### config.mk
export PLATFORM = ihp-sg13g2
export DESIGN_NAME = relobi_mux
export DESIGN_NICKNAME = d
export VERILOG_FILES = /design/src/rtl/relobi_mux.sv
export SDC_FILE = /design/constraint.sdc
export NUM_CORES = 1
export LEC_CHECK = 0
export BUFFER_PORTS_ARGS = -buffer_cell sg13g2_buf_4
export CAP_MARGIN = 10
export CORE_MARGIN = 20
export CORE_UTILIZATION = 35
export CTS_CLUSTER_SIZE = 6
export DETAILED_ROUTE_END_ITERATION = 16
export PLACE_DENSITY = 0.79
export SETUP_SLACK_MARGIN = 0.1
export SYNTH_ARGS = -nofsm -noshare
export SYNTH_HDL_FRONTEND = slang
export SYNTH_SLANG_ARGS = --single-unit
export TNS_END_PERCENT = 10
### constraint.sdc
create_clock -name clk_i -period 2.4 [get_ports clk_i]
set_clock_uncertainty 0.15 [all_clocks]
set_input_delay 0.72 -clock clk_i [delete_from_list [all_inputs] [get_ports clk_i]]
set_output_delay 0.72 -clock clk_i [all_outputs]
set_load 0.02 [all_outputs]
### src/rtl/relobi_mux.sv
// Reliable-OBI N:1 multiplexer. Three independent lanes arbitrate and route
// responses; all lane state is majority-voted back into every lane each cycle.
module relobi_mux #(
  parameter int unsigned NumSbrPorts = 2,
  parameter int unsigned NumMaxTrans = 2,
  parameter int unsigned AChanWidth  = 32,
  parameter int unsigned RChanWidth  = 32,
  parameter bit          UseRReady   = 1'b0,
  parameter bit          Integrity   = 1'b0,
  parameter int unsigned IdxWidth    = (NumSbrPorts > 1) ? $clog2(NumSbrPorts) : 1,
  parameter int unsigned ReqWidth    = AChanWidth + 6,
  parameter int unsigned RspWidth    = RChanWidth + 6
) (
  input  logic                                 clk_i,
  input  logic                                 rst_i,
  input  logic [NumSbrPorts-1:0][ReqWidth-1:0] sbr_ports_req_i,
  output logic [NumSbrPorts-1:0][RspWidth-1:0] sbr_ports_rsp_o,
  output logic [ReqWidth-1:0]                  mgr_port_req_o,
  input  logic [RspWidth-1:0]                  mgr_port_rsp_i,
  output logic [1:0]                           fault_o
);
  // Request word: [2:0] req, [5:3] rready, [ReqWidth-1:6] a channel.
  // Response word: [2:0] gnt, [5:3] rvalid, [RspWidth-1:6] r channel.
  localparam int unsigned PtrWidth = (NumMaxTrans > 1) ? $clog2(NumMaxTrans) : 1;
  localparam int unsigned CntWidth = $clog2(NumMaxTrans + 1);
  localparam int unsigned StWidth  = 2 * IdxWidth + 1 + 2 * PtrWidth + CntWidth;

  if (Integrity) begin : gen_integrity_unsupported
    $fatal(1, "relobi_mux: Integrity=1 is not supported");
  end
  if (NumSbrPorts < 2 || NumMaxTrans < 1) begin : gen_bad_params
    $fatal(1, "relobi_mux: needs NumSbrPorts >= 2 and NumMaxTrans >= 1");
  end

  logic [2:0]                gnt_in, rvalid_in;
  logic [2:0]                lane_req, lane_hs, lane_rready, rvalid_ok, nonempty;
  logic [2:0][IdxWidth-1:0]  sel, head;
  logic [2:0][PtrWidth-1:0]  wptr, rptr;
  logic [2:0][StWidth-1:0]   st_d;
  logic [2:0]                head_flt;
  logic [StWidth-1:0]        st_voted;
  logic [IdxWidth-1:0]       sel_maj;
  logic                      st_flt, sel_flt;
  logic [IdxWidth-1:0]       fifo_q [3][NumMaxTrans];

  assign gnt_in    = mgr_port_rsp_i[2:0];
  assign rvalid_in = mgr_port_rsp_i[5:3];

  for (genvar gi = 0; gi < 3; gi++) begin : gen_lane
    logic [IdxWidth-1:0] rr_ptr_q, rr_ptr_d, locked_idx_q, locked_idx_d;
    logic [IdxWidth-1:0] rr_pick, lane_sel;
    logic                lock_q, lock_d, rr_found, lock_hold, full;
    logic                head_rready, lane_pop;
    logic [PtrWidth-1:0] wptr_q, wptr_d, rptr_q, rptr_d;
    logic [CntWidth-1:0] count_q, count_d;

    always_comb begin
      rr_pick     = rr_ptr_q;
      rr_found    = 1'b0;
      lock_hold   = 1'b0;
      head_rready = 1'b0;
      // First pass: ports at or above the pointer; second pass wraps around.
      for (int p = 0; p < NumSbrPorts; p++) begin
        if (!rr_found && p >= int'(rr_ptr_q) && sbr_ports_req_i[p][gi]) begin
          rr_found = 1'b1;
          rr_pick  = IdxWidth'(p);
        end
      end
      for (int p = 0; p < NumSbrPorts; p++) begin
        if (!rr_found && sbr_ports_req_i[p][gi]) begin
          rr_found = 1'b1;
          rr_pick  = IdxWidth'(p);
        end
      end
      for (int p = 0; p < NumSbrPorts; p++) begin
        if (lock_q && locked_idx_q == IdxWidth'(p) && sbr_ports_req_i[p][gi]) lock_hold = 1'b1;
        if (head[gi] == IdxWidth'(p)) head_rready = sbr_ports_req_i[p][3+gi];
      end
    end

    assign lane_sel  = lock_hold ? locked_idx_q : rr_pick;
    assign full      = (count_q == CntWidth'(NumMaxTrans));
    assign lane_req[gi] = (lock_hold | rr_found) & ~full;
    assign lane_hs[gi]  = lane_req[gi] & gnt_in[gi];
    assign nonempty[gi] = (count_q != '0);
    assign rvalid_ok[gi] = rvalid_in[gi] & nonempty[gi];
    assign lane_rready[gi] = UseRReady ? (nonempty[gi] & head_rready) : 1'b1;
    assign lane_pop = rvalid_ok[gi] & lane_rready[gi];

    always_comb begin
      rr_ptr_d = rr_ptr_q;
      if (lane_hs[gi]) begin
        rr_ptr_d = (lane_sel == IdxWidth'(NumSbrPorts - 1)) ? '0 : lane_sel + IdxWidth'(1);
      end
      lock_d       = lane_req[gi] & ~gnt_in[gi];
      locked_idx_d = lock_d ? lane_sel : locked_idx_q;
      wptr_d = wptr_q;
      rptr_d = rptr_q;
      if (lane_hs[gi]) wptr_d = (wptr_q == PtrWidth'(NumMaxTrans - 1)) ? '0 : wptr_q + PtrWidth'(1);
      if (lane_pop)    rptr_d = (rptr_q == PtrWidth'(NumMaxTrans - 1)) ? '0 : rptr_q + PtrWidth'(1);
      case ({lane_hs[gi], lane_pop})
        2'b10:   count_d = count_q + CntWidth'(1);
        2'b01:   count_d = count_q - CntWidth'(1);
        default: count_d = count_q;
      endcase
    end

    assign st_d[gi] = {rr_ptr_d, lock_d, locked_idx_d, wptr_d, rptr_d, count_d};
    assign sel[gi]  = lane_sel;
    assign wptr[gi] = wptr_q;
    assign rptr[gi] = rptr_q;

    // Every lane reloads from the voted value, so a single upset heals in one cycle.
    always_ff @(posedge clk_i or posedge rst_i) begin
      if (rst_i) begin
        rr_ptr_q     <= '0;
        lock_q       <= 1'b0;
        locked_idx_q <= '0;
        wptr_q       <= '0;
        rptr_q       <= '0;
        count_q      <= '0;
      end else begin
        {rr_ptr_q, lock_q, locked_idx_q, wptr_q, rptr_q, count_q} <= st_voted;
      end
    end
  end

  assign st_voted = (st_d[0] & st_d[1]) | (st_d[0] & st_d[2]) | (st_d[1] & st_d[2]);
  assign st_flt   = |((st_d[0] ^ st_d[1]) | (st_d[1] ^ st_d[2]));
  assign sel_maj  = (sel[0] & sel[1]) | (sel[0] & sel[2]) | (sel[1] & sel[2]);
  assign sel_flt  = |((sel[0] ^ sel[1]) | (sel[1] ^ sel[2]));

  always_ff @(posedge clk_i) begin
    for (int l = 0; l < 3; l++) begin
      if (lane_hs[l]) fifo_q[l][wptr[l]] <= sel[l];
    end
  end

  // Head entry is voted across the three lane copies at this lane's read pointer.
  always_comb begin
    head     = '0;
    head_flt = '0;
    for (int l = 0; l < 3; l++) begin
      head[l] = (fifo_q[0][rptr[l]] & fifo_q[1][rptr[l]]) |
                (fifo_q[0][rptr[l]] & fifo_q[2][rptr[l]]) |
                (fifo_q[1][rptr[l]] & fifo_q[2][rptr[l]]);
      head_flt[l] = nonempty[l] & (|((fifo_q[0][rptr[l]] ^ fifo_q[1][rptr[l]]) |
                                     (fifo_q[1][rptr[l]] ^ fifo_q[2][rptr[l]])));
    end
  end

  always_comb begin
    mgr_port_req_o  = '0;
    sbr_ports_rsp_o = '0;
    fault_o         = '0;
    if (!rst_i) begin
      mgr_port_req_o[2:0] = lane_req;
      mgr_port_req_o[5:3] = lane_rready;
      for (int p = 0; p < NumSbrPorts; p++) begin
        if (sel_maj == IdxWidth'(p)) mgr_port_req_o[ReqWidth-1:6] = sbr_ports_req_i[p][ReqWidth-1:6];
        for (int l = 0; l < 3; l++) begin
          sbr_ports_rsp_o[p][l]   = lane_hs[l] & (sel[l] == IdxWidth'(p));
          sbr_ports_rsp_o[p][3+l] = rvalid_ok[l] & (head[l] == IdxWidth'(p));
        end
        sbr_ports_rsp_o[p][RspWidth-1:6] = mgr_port_rsp_i[RspWidth-1:6];
      end
      // A response with nothing outstanding is dropped and flagged.
      fault_o[0] = st_flt | sel_flt | (|head_flt) | (|(rvalid_in & ~nonempty));
    end
  end

endmodule

# Yosys cells after proc, flatten, opt, wreduce, memory -nomap -nowiden

Memories as Yosys holds them, arrays and structs flattened.
Cells that the tools add are included.
Widths: inputs -> output; s select.

Bits of input ports: 116
RAM bits: 6
Flip-flop bits (word level): 7
Memories: 1
Output and inout port bits: 116

Add/sub/neg operators: 7
Magnitude comparators: 4
Reduce and logical (&&, ||, !) cells: 33
Equal/unequal tests: 7
Mux-type cells: 74
Bitwise operators: 68

Memory list:

| name   | depth | bits a word | read ports | clocked after Yosys merged registers in | wr ports | RTL line | source |
|---|---|---|---|---|---|---|---|
| fifo_q | 3     | 2           | 3          | 0                                       | 3        | 44       | `logic [IdxWidth-1:0] fifo_q [3][NumMaxTrans];` |

Operators by type and width:

| kind                | count |
|---|---|
| $mux 76             | 1 |
| $mux 1              | 64 |
| $mux 38             | 1 |
| $mux 32             | 1 |
| $and 1x1->1         | 31 |
| $and 7x7->7         | 3 |
| $logic_and 1x1->1   | 21 |
| $or 7x7->7          | 3 |
| $xor 7x7->7         | 2 |
| $or 1x1->1          | 12 |
| $pmux 2 s2          | 3 |
| $logic_not 1->1     | 9 |
| $not 1->1           | 9 |
| $eq 2x2->1 const B  | 4 |
| $reduce_or 7->1     | 1 |
| $eq 2x1->1 const B  | 3 |
| $mux 2              | 3 |
| $add 1x1->1 const B | 5 |
| $ge 2x2->1 const B  | 2 |
| $not 1->2           | 2 |
| $xor 1x1->1         | 4 |
| $and 3x3->3         | 1 |
| $not 3->3           | 1 |
| $reduce_or 3->1     | 1 |
| 6 further kinds     | 6 |

# Depth between registers and ports, before layout

Gate-level depths: netlist (run 1).

Depth in word-level cells: 24
Mapped depth: 8

# Worst setup path after synthesis (run 1)

OpenSTA, ideal clock, no wires.

Path type: input to output
Start: in sbr_ports_req_i[40] in the netlist's numbering
End: out mgr_port_req_o[10]
Buffers on the path: 1
Arrival time: 1.656 ns
Stages on the path: 7
Setup slack: -0.126 ns
Cells stage by stage: nor2b_1 -> o21ai_1 -> nand4_1 -> a21oi_2 -> buf_8 -> nand2_2 -> a21oi_2

Word-level cells in the longest chain between the ends: 14
Elaborated cells between the ends (all ways): 19

Ends and longest elaborated chain:

| element            | RTL line | source |
|---|---|---|
| start: declaration | 16       | `input logic [NumSbrPorts-1:0][ReqWidth-1:0] sbr_ports_req_i,` |
| $logic_and 1x1->1  | 64       | `if (!rr_found && p >= int'(rr_ptr_q) && sbr_ports_req_i[p][gi]) begin` |
| $mux 1             | 64       |  |
| $logic_not 1->1    | 70       | `if (!rr_found && sbr_ports_req_i[p][gi]) begin` |
| $logic_and 1x1->1  | 70       |  |
| $mux 1             | 70       |  |
| $logic_not 1->1    | 70       |  |
| $logic_and 1x1->1  | 70       |  |
| $mux 1             | 70       |  |
| $mux 1 (*)         | 81       | `assign lane_sel = lock_hold ? locked_idx_q : rr_pick;` |
| $and 1x1->1        | 130      | `assign sel_maj = (sel[0] & sel[1]) \| (sel[0] & sel[2]) \| (sel[1] & sel[2]);` |
| $or 1x1->1         | 130      |  |
| $or 1x1->1 (*)     | 130      |  |
| $mux 32 (*)        | 160      | `if (sel_maj == IdxWidth'(p)) mgr_port_req_o[ReqWidth-1:6] = sbr_ports_req_i[p][ReqWidth-1:6];` |
| $mux 38 (*)        | 156      | `if (!rst_i) begin` |
| end: declaration   | 18       | `output logic [ReqWidth-1:0] mgr_port_req_o,` |

Every way passes the cells marked *; elsewhere a longest branch is shown, timed or not.

# Worst setup path in the final report (run 1)

Start: in sbr_ports_req_i[39] in the netlist's numbering
End: out mgr_port_req_o[25]

Same word-level chain as after synthesis.

==> results.md, run 1 <==
* Status: finished, violations left
* Failing checks: setup timing
* #FFs+latches synth at 13
* Most common cell after layout, fill and taps aside: buf_4
* Reg clk slew, reported paths at 50 ps
* Hold Fails Final Rpt at 0
* Reg2reg setup slack at 930 ps
* Setup CP Type: input port to primary output
* Power per standard cell area at 255.0 nW/µm²
* WHS at 187.7 ps
* H-tree depth at 1
* Largest net degree at the start of global routing at 9
* Cells after synthesis at 361
* Vias per cell at 5.236
* Worst EP required at 1530 ps
* Register area share after synthesis at 15.91%
* Vias at 3215
* Global Route Usage Sum at 10.25%
* CTS tree: done
* Area occupied by multi-input gates at 2974 µm²
* Ant. Diodes at 0
* Metal3 wire len at 6790 µm
* RSZ-0062 raised after global routing: true
* Most frequent cells in the layout: buf_4 (197), nand2_2 (59), buf_1 (56)
* DR DRC count at 0
* Final Core Density at 74.56%
* Worst Hold End: gen_lane[2].count_q[0]
* Antenna violations before repair at 0
* Iter 0 DRT Violations at 163
* Routed length on Metal2 at 10120 µm
* Remaining antenna violation count at 0
* CP peak stage delay at 240 ps
* CTS buffer count at 3
* Tap Count at 0
* Syn Std Cell Area at 4003 µm²
* Post-DP HPWL at 15070 µm
* Crit share post-route at 114.3%
* Max_cap viols at 0
* Max Slew Vio Count at 0
* Setup WS post-layout at -344.1 ps
* Die ar. at 21590 µm²
* Min-Delay Path Class: flip-flop to flip-flop
* GRT overflow at 0
* Yosys cell types at 31
* Synth Flop Type: dfrbpq_1
* WP buf/inv at 4
* CP top delay family: compound AO/OA/AOI/OAI gates
* Global-route wire length before repair at 24240 µm
* Critical Path, Cell by Cell: buf_4 > nor2b_2 > o21ai_1 > nand4_1 > buf_2 > a21o_2 > buf_8 > nand2_1 > a21oi_2 > buf_4
* Peak VDD IR at 0.003527 V
* Critical path launch point type: input port
* Row count at 27
* Initial core utilization at 36.80%
* Avg Cell Area, Syn at 11.09 µm²
* RR Startpoint: gen_lane[2].lock_q
* P_leak at 275.6 nW
* Synth Warn # at 2
* Critical Path Slowest Stage Cell: a21o_2
* WL final at 17470 µm
* RR Endpoint: gen_lane[2].locked_idx_q
* Gpl congestion at 0.6512
* Crit path capture type: primary output
* Routed WL per cell at 28.46 µm
* Fmax achieved at 0.3644 GHz
* Slew margin rel. at 90.48%
* Clock sink count at 13
* Die X at 146.9 µm
* # IOs at 232
* FF+latch area at 636.9 µm²
* Arrival @ worst endpoint at 1870 ps
* Tmin final at 2744 ps
* Filler instances at 494
* Max-fanout violation count at 0
* CP most frequent cell: buf_4
* Net count, final at 731
* Hold_sp: gen_lane[2].count_q[0]
* Share of layout cells above drive strength 1 at 57.17%
* Worst r2r path cells at 8
* Worst-skew pair later-pin latency at 170 ps
* Min-Delay Path Depth at 1
* Die H at 146.9 µm
* Port bufs at 224
* Vias in the first global route at 3227
* Clock tree root driver cell: buf_4
* DR WL Metal4 at 561 µm
* DRT Pass-1 Iters at 4
* Final setup viols at 33
* Worst Path Max Fanout at 7
* Worst slew pin tran at 238.7 ps
* Maximum root-to-sink buffer count at 2
* Core region area at 10880 µm²
* Layout area overhead at 102.6%
where the power goes:
part	internal, mW	total (mW)	switching, mW
clock network	0.0473	0.0911	0.0437
registers	0.417	0.491	0.0740
logic	0.799	1.49	0.686
cells by family (layout without fill, tap and decap cells):
kind of cell           Yosys count  in the layout  synth area share (%)
other                            2              7                0.3627
multiplexers                     8              8                 3.627
AND/OR/NAND/NOR                185            185                 40.53
XOR/XNOR                         6              6                 2.176
AO/OA/AOI/OAI                   83             83                 23.80
buffers and inverters           64            312                 13.60
flip-flops                      13             13                 15.91
cells in the mapped netlist, types with 3 or more instances:
library cell | instances | area, µm²
a21oi_1 | 15 | 136.1
a21oi_2 | 31 | 450.0
a221oi_1 | 3 | 43.55
a22oi_1 | 4 | 43.39
and2_1 | 4 | 36.29
and3_1 | 3 | 38.10
buf_1 | 47 | 341.1
buf_2 | 3 | 27.22
buf_4 | 3 | 43.55
buf_8 | 4 | 94.35
dfrbpq_1 | 13 | 636.9
inv_1 | 7 | 38.10
mux2_1 | 8 | 145.2
nand2_1 | 54 | 391.9
nand2_2 | 30 | 326.6
nand2b_1 | 3 | 27.22
nand3_1 | 7 | 63.50
nor2_1 | 20 | 145.2
nor2b_1 | 40 | 362.9
nor3_1 | 12 | 108.9
o21ai_1 | 28 | 254.0
or2_1 | 6 | 54.43
xnor2_1 | 5 | 72.58
worst max path at each step:
stage / startpoint / to / cells past startpoint
floorplan: sbr_ports_req_i[39] / mgr_port_req_o[10] / 7
global placement: sbr_ports_req_i[40] / mgr_port_req_o[7] / 10
detailed placement: sbr_ports_req_i[40] / mgr_port_req_o[12] / 10
CTS: sbr_ports_req_i[40] / mgr_port_req_o[22] / 10
global route: sbr_ports_req_i[39] / mgr_port_req_o[33] / 10
finish: sbr_ports_req_i[39] / mgr_port_req_o[25] / 10
stage by stage:
stage               cell area, µm²  power (mW)  setup TNS [ps]  std cells  setup WS, ps
finish                        8109       2.068          -10580        614        -344.1
detailed placement            7475       1.741           -9930        609        -328.9
global placement              7475       1.705           -8703        609        -283.2
global route                  8109       2.177          -12390        614        -398.0
floorplan                     4039       1.207           -3473        366        -110.9
CTS                           7591       1.861           -7788        613        -256.6
state kept, by name, indices dropped and copies added, names as in the netlist:
signal,cells
fifo_q,6
gen_lane.count_q,2
gen_lane.lock_q,1
gen_lane.locked_idx_q,1
gen_lane.rptr_q,1
gen_lane.rr_ptr_q,1
gen_lane.wptr_q,1
metal layers:
layer	share of wire, %	GRT usage, %
Metal5	0	0
Metal4	3.2	0
Metal3	39	14.75
Metal2	58	27.89
timing repair:
| item | CTS | global route |
|---|---|---|
| endpoints found under the hold margin | 0 | 0 |
| hold buffers | 0 | 0 |
| pin swaps | 3 | 58 |
| gates resized for setup | 9 | 79 |
| setup buffers | 0 | 1 |
| endpoints found under the setup margin | 37 | 39 |
layout make-up:
cell class,instances,area share (%)
Clock buffer,3,0.5370
Tie cell,7,0.6265
Multi-Input combinational cell,282,36.67
Timing Repair Buffer,301,53.77
Inverter,7,0.4699
Clock inverter,1,0.06713
Sequential cell,13,7.854
(Power assumes the default switching activity.)
==> inputs of run 2 (changes only) <==
--- a/config.mk
+++ b/config.mk
@@ -7,11 +7,13 @@
 export LEC_CHECK = 0
 export BUFFER_PORTS_ARGS = -buffer_cell sg13g2_buf_4
 export CAP_MARGIN = 10
+export CELL_PAD_IN_SITES_DETAIL_PLACEMENT = 2
+export CELL_PAD_IN_SITES_GLOBAL_PLACEMENT = 2
 export CORE_MARGIN = 20
-export CORE_UTILIZATION = 35
+export CORE_UTILIZATION = 18
 export CTS_CLUSTER_SIZE = 6
 export DETAILED_ROUTE_END_ITERATION = 16
-export PLACE_DENSITY = 0.79
+export PLACE_DENSITY = 0.83
 export SETUP_SLACK_MARGIN = 0.1
 export SYNTH_ARGS = -nofsm -noshare
 export SYNTH_HDL_FRONTEND = slang
==> run 2 against run 1 <==
  * The run still ends with setup timing unresolved
  * Wire length is 23% higher
  * Worst setup slack worse by 15 ps
  * First-iteration DRC count is 15% lower
  * Via count is 0.22% higher
  * Power is 6.8% higher
  * Clock power is 60% higher
  * Final cell count is 0.65% higher
  * Register-to-register slack worse by 130 ps
  * Core utilization is 36 points lower
  * Critical path type unchanged
  * Critical endpoint is now mgr_port_req_o[19]
  * Highest routed layer unchanged
==> results.md, run 2 (synthesis gave the netlist of run 1 again) <==
* Largest register FFs at 6 (unchanged)
* Global Route Usage Sum at 7.778% (-2.5 points)
* Arrival @ worst endpoint at 1890 ps (+20 ps)
* Net count, final at 735 (+0.55%)
* Worst slew pin tran at 305.2 ps (+66.47 ps)
* Hold-fix buffers at CTS at 0 (unchanged)
* Area occupied by multi-input gates at 2872 µm² (-3.4%)
* Maximum root-to-sink buffer count at 2 (unchanged)
* Gpl congestion at 0.6276 (-3.6%)
* # IOs at 232 (unchanged)
* Worst-skew pair later-pin latency at 130 ps (-40 ps)
* Clock tree root driver cell: buf_8
* Vias in the first global route at 3568 (+11%)
* Antenna violations before repair at 0 (unchanged)
* Max_cap viols at 0 (unchanged)
* Hold_sp: gen_lane[2].wptr_q
* Tmin final at 2759 ps (+15.42 ps)
* Worst EP required at 1530 ps (about the same)
* Peak VDD IR at 0.002402 V (-32%)
* Max Slew Vio Count at 0 (unchanged)
* Fmax achieved at 0.3624 GHz (-0.56%)
* Initial core utilization at 18.73% (-18 points)
* DRT Pass-1 Iters at 4 (unchanged)
* H-tree depth at 1 (unchanged)
* Max-fanout violation count at 0 (unchanged)
* Remaining antenna violation count at 0 (unchanged)
* Reg clk slew, reported paths at 30 ps (-20 ps)
* Worst slack, placed at -466.7 ps (-137.8 ps)
* Post-DP HPWL at 18770 µm (+25%)
* Total Power at 2.208 mW (+6.8%)
* Fin Setup TNS at -10800 ps (-220.3 ps)
* Status: finished, violations left
* GRT overflow at 0 (unchanged)
* Setup CP Type: input port to primary output
* Final setup viols at 34 (+3.0%)
* Core region area at 21370 µm² (+97%)
* Most frequent cells in the layout: buf_4 (186), buf_1 (54), buf_8 (51)
* Filler instances at 1506 (+200%)
* Layout area overhead at 105.8%
* Worst r2r path cells at 10 (+2)
* Min-Delay Path Depth at 1 (unchanged)
* Vias per cell at 5.214 (-0.43%)
* Power per standard cell area at 268.1 nW/µm² (+5.1%)
* Clock sink count at 13 (unchanged)
* Largest net degree at the start of global routing at 9 (unchanged)
* Worst Hold End: gen_lane[2].wptr_q
* Most common cell after layout, fill and taps aside: buf_4
* Ant. Diodes at 0 (unchanged)
* Die ar. at 35770 µm² (+66%)
* Min-Delay Path Class: flip-flop to flip-flop
* Critical path launch point type: input port
* Reg2reg setup slack at 800 ps (-130 ps)
* Port bufs at 224 (unchanged)
* Die H at 189.1 µm (+29%)
* Slew margin rel. at 87.83% (-2.7 points)
* Hold Fails Final Rpt at 0 (unchanged)
* Tap Count at 0 (unchanged)
* Global-route wire length before repair at 30540 µm (+26%)
* Iter 0 DRT Violations at 139 (-15%)
* Setup WS post-layout at -359.5 ps (-15.42 ps)
* Share of layout cells above drive strength 1 at 54.37% (-2.8 points)
* RR Startpoint: gen_lane[2].lock_q
* Crit path capture type: primary output
* RR Endpoint: gen_lane[2].locked_idx_q
* WHS at 195.9 ps (+8.178 ps)
* Routed WL per cell at 34.78 µm (+22%)
* CTS buffer count at 3 (unchanged)
* CTS tree: done
* P_leak at 898.4 nW (+230%)
* WL final at 21490 µm (+23%)
* Worst Path Max Fanout at 8 (+1)
* Crit share post-route at 115.0% (+0.64 points)
* Final Core Density at 38.54% (-36 points)
* RSZ-0062 raised after global routing: true
* Failing checks: setup timing
* Die X at 189.1 µm (+29%)
* DR DRC count at 0 (unchanged)
* Row count at 38 (+41%)
* Vias at 3222 (+0.22%)
* FF+latch area at 636.9 µm² (unchanged)
==> run 2: cell count changes in the layout (fill, tap and decap cells not counted), moves of 3 or more <==
cell | before | now
buf_4 | 197 | 186
buf_8 | 39 | 51
nand2_2 | 59 | 38
buf_2 | 9 | 12
nand2_1 | 25 | 46
==> run 2: area by class of cell <==
type	instances	area share, %
Tie cell	7	0.6167
Inverter	7	0.5066
Timing Repair Buffer	305	55.35
Clock inverter	1	0.06608
Multi-Input combinational cell	282	34.87
Clock buffer	3	0.8590
Sequential cell	13	7.731
==> run 2: what timing repair did <==
action,4_1_cts,5_1_grt
hold endpoints to repair,0,0
setup buffers,6,3
gates resized for setup,64,18
pin swaps,13,16
setup endpoints to repair,37,39
==> run 2: how the worst max path moves through the flow <==
stage,cells past startpoint,end,slack [ps],start
5_1_grt,12,mgr_port_req_o[36],-440,sbr_ports_req_i[39]
3_5_place_dp,11,mgr_port_req_o[29],-470,sbr_ports_req_i[39]
6_report,12,mgr_port_req_o[19],-360,sbr_ports_req_i[39]
3_3_place_gp,10,mgr_port_req_o[12],-280,sbr_ports_req_i[39]
4_1_cts,12,mgr_port_req_o[21],-320,sbr_ports_req_i[39]
2_1_floorplan,7,mgr_port_req_o[10],-110,sbr_ports_req_i[39]
==> run 2: report_power, final <==
| part | internal [mW] | switching, mW | total, mW |
|---|---|---|---|
| clock | 0.0935 | 0.0513 | 0.146 |
| combinational | 0.849 | 0.724 | 1.57 |
| sequential | 0.418 | 0.0724 | 0.490 |
| total | 1.36 | 0.847 | 2.21 |
==> run 2: metrics by stage <==
| stage | cell area (µm²) | instances |
|---|---|---|
| 6_report | 8237 | 618 |
| 5_1_grt | 8237 | 618 |
| 4_1_cts | 8110 | 615 |
| 3_5_place_dp | 7450 | 605 |
| 3_3_place_gp | 7443 | 604 |
| 2_1_floorplan | 4039 | 366 |
==> run 2: critical path, cell delays in order <==
cell and delay (ps):
buf_16 60, nor2b_2 80, o21ai_1 160, nand4_1 150, buf_2 110, buf_2 80, a21oi_2 70, buf_8 110
buf_1 80, nand2_2 70, a21oi_2 90, buf_8 100
==> run 2: layer usage <==
layer | GRT usage (%) | vias to the layer above | wire length (µm) | share of wire [%]
Metal2 | 21.48 | 1504 | 12920 | 60
Metal4 | 0 | 0 | 196 | 0.91
Metal3 | 10.89 | 37 | 8378 | 39
Metal5 | 0 | - | 0 | 0
Metal1 | - | 1681 | - | -
==> inputs of run 3 (changes only) <==
--- a/config.mk
+++ b/config.mk
@@ -5,7 +5,7 @@
 export SDC_FILE = /design/constraint.sdc
 export NUM_CORES = 1
 export LEC_CHECK = 0
-export BUFFER_PORTS_ARGS = -buffer_cell sg13g2_buf_4
+export BUFFER_PORTS_ARGS = -buffer_cell sg13g2_buf_2
 export CAP_MARGIN = 10
 export CELL_PAD_IN_SITES_DETAIL_PLACEMENT = 2
 export CELL_PAD_IN_SITES_GLOBAL_PLACEMENT = 2
@@ -13,7 +13,7 @@
 export CORE_UTILIZATION = 18
 export CTS_CLUSTER_SIZE = 6
 export DETAILED_ROUTE_END_ITERATION = 16
-export PLACE_DENSITY = 0.83
+export PLACE_DENSITY = 0.85
 export SETUP_SLACK_MARGIN = 0.1
 export SYNTH_ARGS = -nofsm -noshare
 export SYNTH_HDL_FRONTEND = slang
==> run 3 against run 2 <==
  * The run still ends with setup timing unresolved
  * Highest routed layer unchanged
  * Largest power group unchanged
  * Global-route usage is 0.16 points lower
  * Register-to-register slack improved by 40 ps
  * Power shrank 10%
  * First-iteration DRC count grew 29%
  * Die area is the same
  * Critical path depth shrank 2
  * Sequential share of layout area increased by 1.6 points
  * Core utilization fell by 6.7 points
  * Sequential power increased by 1%
  * Combinational power down 15%
==> results.md, run 3 (synthesis gave the netlist of run 1 again) <==
* Status: finished, violations left
* Failing checks: setup timing
* Critical path launch point type: input port
* Port bufs at 224 (unchanged)
* Worst Path Max Fanout at 8 (unchanged)
* Initial core utilization at 18.73% (unchanged)
* Ant. Diodes at 0 (unchanged)
* Largest net degree at the start of global routing at 9 (unchanged)
* Share of layout cells above drive strength 1 at 53.30% (-1.1 points)
* Global-route wire length before repair at 30250 µm (-0.94%)
* Largest register FFs at 6 (unchanged)
* H-tree depth at 1 (unchanged)
* Most common cell after layout, fill and taps aside: buf_2
* Vias in the first global route at 3588 (+0.56%)
* Row count at 38 (unchanged)
* Peak VDD IR at 0.002666 V (+11%)
* Gpl congestion at 0.6250 (-0.41%)
* Max-fanout violation count at 0 (unchanged)
* WL final at 21570 µm (+0.38%)
* Fin Setup TNS at -10540 ps (+261.0 ps)
* Die ar. at 35770 µm² (unchanged)
* Final setup viols at 35 (+2.9%)
* Metal2 Use GR at 21.66% (+0.17 points)
* Fmax achieved at 0.3626 GHz (about the same)
* Maximum root-to-sink buffer count at 2 (unchanged)
* Filler instances at 1641 (+9.0%)
* Slew margin rel. at 85.19% (-2.6 points)
* GRT overflow at 0 (unchanged)
* Worst r2r path cells at 10 (unchanged)
* Worst-skew pair later-pin latency at 130 ps (about the same)
* Die H at 189.1 µm (unchanged)
* Net count, final at 738 (+0.41%)
* Crit path capture type: primary output
* FF+latch area at 636.9 µm² (unchanged)
* Final Core Density at 31.88% (-6.7 points)
* Routed WL per cell at 34.74 µm (-0.10%)
* Total Power at 1.985 mW (-10%)
* Setup WS post-layout at -358.1 ps (+1.321 ps)
* Reg clk slew, reported paths at 30 ps (about the same)
* DP Area at 6312 µm² (-15%)
* Post-DP HPWL at 18770 µm (about the same)
* Power per standard cell area at 291.3 nW/µm² (+8.7%)
* Antenna violations before repair at 0 (unchanged)
* Tap Count at 0 (unchanged)
* Most frequent cells in the layout: buf_2 (223), buf_1 (55), nand2_1 (52)
* DR DRC count at 0 (unchanged)
* GRT Max-Usage Layer: Metal2
* Area occupied by multi-input gates at 2869 µm² (-0.13%)
* CTS buffer count at 3 (unchanged)
* Worst slew pin tran at 371.3 ps (+66.11 ps)
* Metal3 Use GR at 10.14% (-0.75 points)
* Iter 0 DRT Violations at 179 (+29%)
* Vias per cell at 5.353 (+2.7%)
* Global Route Usage Sum at 7.618% (-0.16 points)
* Post-Layout Cell Count at 621 (+0.49%)
* Hold Fails Final Rpt at 0 (unchanged)
* CTS tree: done
* Min-Delay Path Depth at 1 (unchanged)
* Core region area at 21370 µm² (unchanged)
* Max Slew Vio Count at 0 (unchanged)
* Finished Cell Area at 6815 µm² (-17%)
* Vias at 3324 (+3.2%)
* Min-Delay Path Class: flip-flop to flip-flop
* RSZ-0062 raised after global routing: true
* Layout area overhead at 70.26%
* Dpl cells at 613 (+1.3%)
* Worst EP required at 1530 ps (about the same)
* Hold-fix buffers at CTS at 0 (unchanged)
* # IOs at 232 (unchanged)
* Setup CP Type: input port to primary output
* Clock tree root driver cell: buf_8
* Grt Metal4 use at 0.06216% (+0.062 points)
* Arrival @ worst endpoint at 1890 ps (about the same)
* DRT Pass-1 Iters at 4 (unchanged)
* Remaining antenna violation count at 0 (unchanged)
* Max_cap viols at 0 (unchanged)
* Crit share post-route at 114.9% (about the same)
* Clock sink count at 13 (unchanged)
* Tmin final at 2758 ps (-1.321 ps)
* Die X at 189.1 µm (unchanged)
* P_leak at 938.2 nW (+4.4%)
-- run 3: layer usage --
layer   part of all wire [%]  vias to the layer above  routed length, µm
Metal1                     -                     1684                  -
Metal2                    62                     1594              13410
Metal3                    37                       46               7948
Metal4                  0.98                        0                212
Metal5                     0                        -                  0
-- run 3: layout make-up --
type                            instances  share of cell area [%]
Timing Repair Buffer                  308                   46.14
Sequential cell                        13                   9.345
Clock inverter                          1                 0.07987
Inverter                                7                  0.5591
Tie cell                                7                  0.7455
Clock buffer                            3                   1.038
Multi-Input combinational cell        282                   42.09
-- run 3: timing repair --
action,in CTS,in global routing
setup buffers,2,2
pin swaps,8,10
resized for setup,26,21
endpoints found under the setup margin,39,44
-- run 3: critical path, cell delays in order --
cell	delay [ps]
buf_16	60
nor2b_2	70
o21ai_1	150
nand4_1	190
buf_1	110
a21o_2	200
buf_4	120
nand2_1	70
a21oi_2	70
buf_2	110
-- run 3: metrics by stage --
| stage | hold slack [ps] | worst slack [ps] |
|---|---|---|
| floorplan | 150.9 | -110.9 |
| global placement | 164.6 | -290.2 |
| detailed placement | 175.9 | -409.2 |
| CTS | 184.9 | -339.9 |
| global route | 218.4 | -481.3 |
| finish | 184.5 | -358.1 |
-- run 3: final timing paths --
check | startpoint | endpoint | slack [ps]
min in group asynchronous | rst_i | gen_lane[2].locked_idx_q | 1270
setup reg to reg | gen_lane[2].lock_q | gen_lane[2].rr_ptr_q | 840
max in group asynchronous | rst_i | gen_lane[2].count_q[1] | 810
setup / recovery | sbr_ports_req_i[39] | mgr_port_req_o[30] | -360
hold / removal | gen_lane[2].rptr_q | gen_lane[2].rptr_q | 180
hold reg to reg | gen_lane[2].rptr_q | gen_lane[2].rptr_q | 180
-- run 3: report_power, final --
group | switching, mW | internal, mW
sequential | 0.0770 | 0.418
clock | 0.0534 | 0.0935
combinational | 0.692 | 0.650
total | 0.822 | 1.16
